`src/rtl/load_store_unit_if.sv`:
```
// load_store_unit_if: core request/response and data-memory bus of the load/store unit
// Core side: req_valid/req_ready handshake, req_we/req_size/req_unsigned/req_addr/req_wdata fields,
//   resp_valid pulse with resp_err/resp_rdata.
// Memory side: mem_addr word index, mem_wd write word, mem_we write enable, mem_rd combinational read word.
// slave = the unit; master = the core plus memory around it.
interface load_store_unit_if;
  logic req_valid, req_ready, req_we, req_unsigned;
  logic [1:0] req_size;
  logic [31:0] req_addr, req_wdata;
  logic resp_valid, resp_err;
  logic [31:0] resp_rdata;
  logic [31:0] mem_addr, mem_wd, mem_rd;
  logic mem_we;
  modport master(
    output req_valid, req_we, req_size, req_unsigned, req_addr, req_wdata, mem_rd,
    input req_ready, resp_valid, resp_err, resp_rdata, mem_addr, mem_wd, mem_we
  );
  modport slave(
    input req_valid, req_we, req_size, req_unsigned, req_addr, req_wdata, mem_rd,
    output req_ready, resp_valid, resp_err, resp_rdata, mem_addr, mem_wd, mem_we
  );
endinterface

```
`src/rtl/load_store_unit.sv`:
```
// load_store_unit: byte/halfword/word loads and stores onto a word-wide data memory
// Ports: clk, rst_n (async active-low), bus (load_store_unit_if.slave).
// Sub-word stores use read-modify-write (READ then WRITE); misaligned, illegal-size and
// out-of-range requests go straight to RESP with resp_err and never touch memory.
// Every output is decoded from registered state only, so none has a path from the inputs.
module load_store_unit #(
  parameter int MEM_WORDS = 32
) (
  input logic clk,
  input logic rst_n,
  load_store_unit_if.slave bus
);
  typedef enum logic [1:0] {IDLE, READ, WRITE, RESP} state_t;
  state_t state;
  logic we, uns, err, req_err;
  logic [1:0] size;
  logic [31:0] addr, wdata, buf_q, ext, merged;
  logic [7:0] b;
  logic [15:0] h;
  always_comb begin
    req_err = bus.req_size == 2'b11 || (bus.req_size == 2'b01 && bus.req_addr[0]) ||
              (bus.req_size == 2'b10 && bus.req_addr[1:0] != 2'b00) ||
              {2'b00, bus.req_addr[31:2]} >= 32'(MEM_WORDS);
    b = buf_q[8*addr[1:0] +: 8];
    h = addr[1] ? buf_q[31:16] : buf_q[15:0];
    ext = size == 2'b00 ? {{24{b[7] & ~uns}}, b} :
          size == 2'b01 ? {{16{h[15] & ~uns}}, h} : buf_q;
    merged = buf_q;
    if (size == 2'b00) merged[8*addr[1:0] +: 8] = wdata[7:0];
    else merged[16*addr[1] +: 16] = wdata[15:0];
  end
  assign bus.req_ready = state == IDLE;
  assign bus.resp_valid = state == RESP;
  assign bus.resp_err = state == RESP && err;
  assign bus.resp_rdata = (state == RESP && !we && !err) ? ext : 32'd0;
  assign bus.mem_we = state == WRITE;
  assign bus.mem_addr = (state == READ || state == WRITE) ? {2'b00, addr[31:2]} : 32'd0;
  assign bus.mem_wd = state == WRITE ? (size == 2'b10 ? wdata : merged) : 32'd0;
  always_ff @(posedge clk or negedge rst_n)
    if (!rst_n) begin
      state <= IDLE;
      buf_q <= '0;
      we <= 1'b0;
      uns <= 1'b0;
      err <= 1'b0;
      size <= '0;
      addr <= '0;
      wdata <= '0;
    end else begin
      case (state)
        IDLE: if (bus.req_valid) begin
          we <= bus.req_we;
          uns <= bus.req_unsigned;
          size <= bus.req_size;
          addr <= bus.req_addr;
          wdata <= bus.req_wdata;
          err <= req_err;
          state <= req_err ? RESP : (bus.req_we && bus.req_size == 2'b10) ? WRITE : READ;
        end
        READ: begin
          buf_q <= bus.mem_rd;
          state <= we ? WRITE : RESP;
        end
        WRITE: state <= RESP;
        default: state <= IDLE;
      endcase
    end
endmodule
```
`src/flat_wrapper.sv`:
```
// flat-port wrapper written by rule: the top's interface ports become plain ports
module load_store_unit_flat 
#(
  parameter int MEM_WORDS = 32
)
  (clk, rst_n, bus_req_valid, bus_req_we, bus_req_size, bus_req_unsigned, bus_req_addr, bus_req_wdata, bus_mem_rd, bus_req_ready, bus_resp_valid, bus_resp_err, bus_resp_rdata, bus_mem_addr, bus_mem_wd, bus_mem_we);
  load_store_unit_if bus_i ();
  input logic clk;
  input logic rst_n;
  input wire logic [$bits(bus_i.req_valid)-1:0] bus_req_valid;
  input wire logic [$bits(bus_i.req_we)-1:0] bus_req_we;
  input wire logic [$bits(bus_i.req_size)-1:0] bus_req_size;
  input wire logic [$bits(bus_i.req_unsigned)-1:0] bus_req_unsigned;
  input wire logic [$bits(bus_i.req_addr)-1:0] bus_req_addr;
  input wire logic [$bits(bus_i.req_wdata)-1:0] bus_req_wdata;
  input wire logic [$bits(bus_i.mem_rd)-1:0] bus_mem_rd;
  output wire logic [$bits(bus_i.req_ready)-1:0] bus_req_ready;
  output wire logic [$bits(bus_i.resp_valid)-1:0] bus_resp_valid;
  output wire logic [$bits(bus_i.resp_err)-1:0] bus_resp_err;
  output wire logic [$bits(bus_i.resp_rdata)-1:0] bus_resp_rdata;
  output wire logic [$bits(bus_i.mem_addr)-1:0] bus_mem_addr;
  output wire logic [$bits(bus_i.mem_wd)-1:0] bus_mem_wd;
  output wire logic [$bits(bus_i.mem_we)-1:0] bus_mem_we;
  assign bus_i.req_valid = bus_req_valid;
  assign bus_i.req_we = bus_req_we;
  assign bus_i.req_size = bus_req_size;
  assign bus_i.req_unsigned = bus_req_unsigned;
  assign bus_i.req_addr = bus_req_addr;
  assign bus_i.req_wdata = bus_req_wdata;
  assign bus_i.mem_rd = bus_mem_rd;
  assign bus_req_ready = bus_i.req_ready;
  assign bus_resp_valid = bus_i.resp_valid;
  assign bus_resp_err = bus_i.resp_err;
  assign bus_resp_rdata = bus_i.resp_rdata;
  assign bus_mem_addr = bus_i.mem_addr;
  assign bus_mem_wd = bus_i.mem_wd;
  assign bus_mem_we = bus_i.mem_we;
  load_store_unit #(.MEM_WORDS(MEM_WORDS)) u_core (.clk(clk), .rst_n(rst_n), .bus(bus_i));
endmodule
```
`config.mk`:
```
export PLATFORM = ihp-sg13g2
export DESIGN_NAME = load_store_unit_flat
export DESIGN_NICKNAME = d
export VERILOG_FILES = /design/src/rtl/load_store_unit_if.sv /design/src/rtl/load_store_unit.sv /design/src/flat_wrapper.sv
export SDC_FILE = /design/constraint.sdc
export NUM_CORES = 1
export LEC_CHECK = 0
export ABC_AREA = 1
export BUFFER_PORTS_ARGS = -buffer_cell sg13g2_buf_2
export CAP_MARGIN = 10
export CORE_MARGIN = 20
export CORE_UTILIZATION = 35
export DETAILED_ROUTE_END_ITERATION = 10
export PLACE_DENSITY = 0.65
export SLEW_MARGIN = 40
export SYNTH_ARGS = -nofsm -noshare
export SYNTH_HDL_FRONTEND = slang
export SYNTH_SLANG_ARGS = --single-unit
export TNS_END_PERCENT = 30
```
`constraint.sdc`:
```
create_clock -name clk -period 2.4 [get_ports clk]
set_input_delay 0.72 -clock clk [delete_from_list [all_inputs] [get_ports clk]]
set_output_delay 0.72 -clock clk [all_outputs]
set_load 0.02 [all_outputs]
```
# Word level (Yosys, flattened, before mapping)
# Index checks and enable logic that the tools add are counted.
[op_classes] n_addsub=2 n_mul=0 div=0 n_lt_le_gt_ge=1 eq_ne=9 shifts=5 n_mux=15 n_bitwise=3 reduce_logical=16
[op_table] op="2-to-1 mux 32 bit" count=6
[op_table] op="negator 5 -> 34 bit" count=2
[op_table] op="bitwise mux 32 bit" count=2
[op_table] op="variable shift 16 x 34 -> 32 bit, first input constant" count=1
[op_table] op="variable shift 8 x 34 -> 32 bit, first input constant" count=1
[op_table] op="indexed part select 16 x 34 -> 32 bit" count=1
[op_table] op="indexed part select 8 x 34 -> 32 bit" count=1
[op_table] op="indexed part select 32 x 6 -> 8 bit" count=1
[op_table] op="greater-or-equal comparator 30 x 6 -> 1 bit, second input constant" count=1
[op_table] op="2-to-1 mux 30 bit" count=1
[op_table] op="2-to-1 mux 16 bit" count=1
[op_table] op="== test 2 bit, second input constant" count=5
[op_table] op="== test 2 x 1 -> 1 bit, second input constant" count=3
[op_table] op="logical AND 1 bit" count=6
[op_table] op="2-to-1 mux 2 bit" count=3
[op_table] op="one-hot mux 2 bit (3 select lines)" count=1
[op_table] op="zero test 2 bit" count=2
[op_table] op="logical OR 1 bit" count=4
[op_table] op="AND 1 bit" count=2
[op_table] op="zero test 1 bit" count=2
[op_table] op="inequality test 2 bit, second input constant" count=1
[op_table] op="AND reduction 2 bit" count=1
[op_table] op="nonzero test 2 bit" count=1
[op_table] op="2-to-1 mux 1 bit" count=1
[op_table] op="NOT 1 bit" count=1
[totals] reg_bits=103 latchBits=0 mem_bits_rw=0 mem_bits_ro=0 word_cells=59 memories=0

# Longest topological paths before layout
[logic_depth] ltp_word=8 depth_mapped=9 mapped_depth_nobuf=8

# Worst setup path after synthesis
# Ideal clock, no wire load.
[synth_timing] path_type="register to output" from="register u_core.addr[1]" to="output port bus_resp_rdata[5]" t_arrival_ps=982 path_slack_ps=698 path_stages_with_launch=8 path_cell_list="dfrbpq_1 > buf_16 > nand2_1 > nor2_1 > buf_4 > buf_8 > a221oi_1 > nor3_1"
[synth_between] elab_chain_cells=4 word_cells_on_any_way=5 cone_classes="shift (1); mux (4)"
[synth_lines] element="start, declared" line_no="load_store_unit.sv:17" rtl="logic [31:0] addr, wdata, buf_q, ext, merged;"
[synth_lines] element="start signal, assigned" line_no="load_store_unit.sv:55" rtl="addr <= bus.req_addr;"
[synth_lines] element="parallel branches: the longest is 2 deep, another holds indexed part select 32 x 6 -> 8 bit"
[synth_lines] element="2-to-1 mux 32 bit *" line_no="load_store_unit.sv:26" rtl="ext = size == 2'b00 ? {{24{b[7] & ~uns}}, b} :"
[synth_lines] element="2-to-1 mux 32 bit *" line_no="load_store_unit.sv:35" rtl="assign bus.resp_rdata = (state == RESP && !we && !err) ? ext : 32'd0;"
[synth_lines] element="end, declared" line_no="flat_wrapper.sv:20" rtl="output wire logic [$bits(bus_i.resp_rdata)-1:0] bus_resp_rdata;"
# Mark *: on every way between the ends.

# Worst setup path after layout
[layout_timing] from="register u_core.size[1]" to="output port bus_mem_wd[5]"
[layout_between] elab_chain_cells=4 word_cells_on_any_way=5 cone_classes="eq/ne (1); mux (3); reduce/logical (1)"
[layout_lines] element="start, declared" line_no="load_store_unit.sv:16" rtl="logic [1:0] size;"
[layout_lines] element="start signal, assigned" line_no="load_store_unit.sv:54" rtl="size <= bus.req_size;"
[layout_lines] element="zero test 2 bit" line_no="load_store_unit.sv:29" rtl="if (size == 2'b00) merged[8*addr[1:0] +: 8] = wdata[7:0];"
[layout_lines] element="2-to-1 mux 32 bit" line_no="load_store_unit.sv:29"
[layout_lines] element="2-to-1 mux 32 bit * (2 in a row)" line_no="load_store_unit.sv:38" rtl="assign bus.mem_wd = state == WRITE ? (size == 2'b10 ? wdata : merged) : 32'd0;"
[layout_lines] element="end, declared" line_no="flat_wrapper.sv:22" rtl="output wire logic [$bits(bus_i.mem_wd)-1:0] bus_mem_wd;"
# Every way passes the cells marked *; elsewhere a longest branch is shown, timed or not.

==> impl_metrics.json <==
{
  "core_um2": 29900,
  "crit_arrival_ns": 1.55,
  "drc": 0,
  "rsz0062_at_grt": "true",
  "wl_metal2_um": 14200,
  "synth_flop_cell": "dfrbpq_1",
  "power_frac_comb": 0.395,
  "critPathRequiredTime_ns": 1.68,
  "internal_power_mw": 5.96,
  "cts_max_level": 4,
  "drv_fanout": 1,
  "die_h_um": 216,
  "via_per_inst": 6.01,
  "grt_max_degree": 17,
  "timing.max_cap.violations": 0,
  "syn_area_um2": 10900,
  "max_freq_mhz": 441,
  "drive_gt1_frac": 0.290,
  "tightest_slew_ns": 0.420,
  "final-hold-violation-count": 0,
  "clock_sinks": 103,
  "fill_cells": 1805,
  "io-pin-count": 203,
  "p_sw_frac": 0.341,
  "path_clk_slew_ns": 0.03,
  "antenna_cells": 0,
  "dieArea_um2": 46700,
  "cp-start-kind": "register",
  "grt_pass1_wl_um": 44000,
  "power.share.clock": 0.169,
  "taps": 0,
  "area_delta_synth_final_pct": 25.5,
  "clock_latency_ns": 0.30,
  "maxSlewHeadroom": 0.833,
  "fin_util": 0.456,
  "num_vias": 5666,
  "start_util": 0.364,
  "violations": "fanout limit",
  "wire_per_inst_um": 31.6,
  "slew_viol_final": 0,
  "grt_pass1_vias": 5905,
  "ys_ff_latch": 103,
  "synth_cell_type_count": 28,
  "postRouteWirelength_um": 29800,
  "setup_viol": 0,
  "power.total_mw": 9.05,
  "ant_nets": 0,
  "crit_fanout": 7,
  "endpoint_kind": "output port",
  "post-route-min-period_ns": 2.27,
  "cts_buffer_depth": 2,
  "yosysSeqAreaShare": 0.464,
  "skew_ns": 0.00242,
  "netlist_instances": 673,
  "hpwl_um": 24800,
  "grt_antenna_before_repair": 0,
  "overflow": 0,
  "drtIter0Drc": 268,
  "fin_crit_sh": 0.945,
  "routabilityCongestion": 0.600,
  "ctsRootBufferMaster": "buf_8",
  "instances_no_fill": 943,
  "outcome": "finished, violations left",
  "cellPowerDensity_nw_per_um2": 664,
  "vdd_drop_max_mv": 9.29,
  "cts_made_buffers": 17,
  "cts_tree": "built",
  "avgSynthCellArea_um2": 16.1,
  "wl_metal4_um": 998,
  "nets": 1039,
  "port_buffers": 200,
  "pwr-share-seq": 0.435,
  "drt-pass1-iter-count": 4,
  "die_w_um": 216,
  "yosysWarningCount": 1,
  "dr_wl_metal3_um": 14600,
  "grt_usage": 0.0842,
  "dp.cells": 913,
  "fp-row-count": 45,
  "power.leakage_nw": 1100,
  "min_path_type": "reg2reg",
  "switchingPower_mw": 3.09,
  "path_class": "reg2out"
}
## cell usage after synthesis (2+ instances only)
cell | instances | share of area
dfrbpq_1 | 103 | 0.46
nand2_1 | 84 | 0.056
a21oi_1 | 80 | 0.067
mux2_1 | 67 | 0.11
o21ai_1 | 67 | 0.056
inv_1 | 43 | 0.022
nor2_1 | 40 | 0.027
nor2b_1 | 37 | 0.031
a21oi_2 | 22 | 0.029
buf_1 | 22 | 0.015
nor3_1 | 22 | 0.018
buf_2 | 17 | 0.014
a221oi_1 | 13 | 0.017
a22oi_1 | 12 | 0.012
and3_1 | 7 | 0.0082
nand3_1 | 7 | 0.0058
buf_4 | 6 | 0.0080
nor2_2 | 6 | 0.0060
buf_8 | 4 | 0.0087
buf_16 | 3 | 0.013
and2_1 | 2 | 0.0017
inv_2 | 2 | 0.0013
nand2_2 | 2 | 0.0020
## flip-flops by register name, summed over array words and instances, names as in the netlist
register and count:
u_core.we 1, u_core.addr 32, u_core.buf_q 32, u_core.state 2
u_core.size 2, u_core.uns 1, u_core.err 1, u_core.wdata 32
## worst paths after layout
kind / to / from / slack (ns) / depth (start not counted)
max in group asynchronous: u_core.wdata[9] / rst_n / 1.09 / 4
min in group asynchronous: u_core.addr[0] / rst_n / 0.65 / 1
hold / removal: u_core.addr[14] / u_core.addr[14] / 0.29 / 2
hold reg to reg: u_core.addr[14] / u_core.addr[14] / 0.29 / 2
setup reg to reg: u_core.buf_q[31] / u_core.state[0] / 0.87 / 6
setup / recovery: bus_mem_wd[5] / u_core.size[1] / 0.13 / 9
## metal layers
| metal | share of wire | global-route usage |
|---|---|---|
| Metal3 | 0.49 | 0.148 |
| Metal5 | 0.00010 | 0 |
| Metal2 | 0.48 | 0.192 |
| Metal4 | 0.034 | 0.00112 |
## cell type report
cell class	count	area, µm²	share of cell area
multi-input cells	471	4920	0.361
inverters	46	269	0.0197
clock inverters	9	49.0	0.00359
flip-flops and latches	103	5050	0.370
clock buffers	17	749	0.0550
repair buffers	295	2590	0.190
tie cells	2	14.5	0.00106
## cells by family after synthesis
family          after synthesis  share of synthesized area
other cells                   1                   0.000668
flops                       103                      0.464
simple gates                210                      0.159
compound gates              194                      0.181
mux                          67                      0.112
buf+inv                      98                     0.0827
## layout by cell type, fill, tap and decap left out
master and count:
nand2_1 84, mux2_1 67, nand3b_1 1, a221oi_1 13
nor2_1 38, a21oi_2 22, nor3_1 22, o21ai_1 67
buf_4 6, and3_1 7, nor2_2 8, nand2b_1 1
nand2_2 2, dfrbpq_2 1, buf_8 2, dfrbpq_1 102
a21oi_1 80, inv_1 51, nor2b_1 37, buf_1 76
and2_1 2, a22oi_1 12, inv_2 3, buf_16 16
buf_2 212, tielo 2, nand3_1 7, nand4_1 1
inv_8 1
## per-stage QoR
stage	instance area [µm²]	setup slack (ns)	hold slack [ns]	TNS (ns)
after floorplan	10900	0.698	0.266	0
after global placement	12800	0.296	0.281	0
after detailed placement	12800	0.264	0.284	0
after CTS	13600	0.0206	0.294	0
after global routing	13600	-0.0182	0.314	-0.0497
final	13600	0.131	0.295	0
## critical path, stage by stage, from the launching register on
cell      delay (ns)
dfrbpq_1        0.21
buf_1           0.15
inv_2           0.05
nand2_2         0.08
nand2_1         0.11
nand2b_1        0.13
buf_1           0.16
o21ai_1         0.08
a21oi_1         0.13
buf_2           0.14
## power groups by stage
stage	combinational [mW]	sequential, mW	clock (mW)
5_1_grt	3.91	4.03	1.63
3_3_place_gp	3.52	3.97	0
2_1_floorplan	2.59	3.73	0
6_report	3.58	3.94	1.53
3_5_place_dp	3.55	3.96	0
4_1_cts	3.57	3.95	1.57
## timing repair
action                                  in CTS  in global routing
gates resized for setup                      2                  7
pin swaps                                    0                  1
setup buffers                                2                  2
hold buffers                                 0                  0
endpoints found under the setup margin      26                 48
No activity file was read; power rests on OpenSTA's default activity.
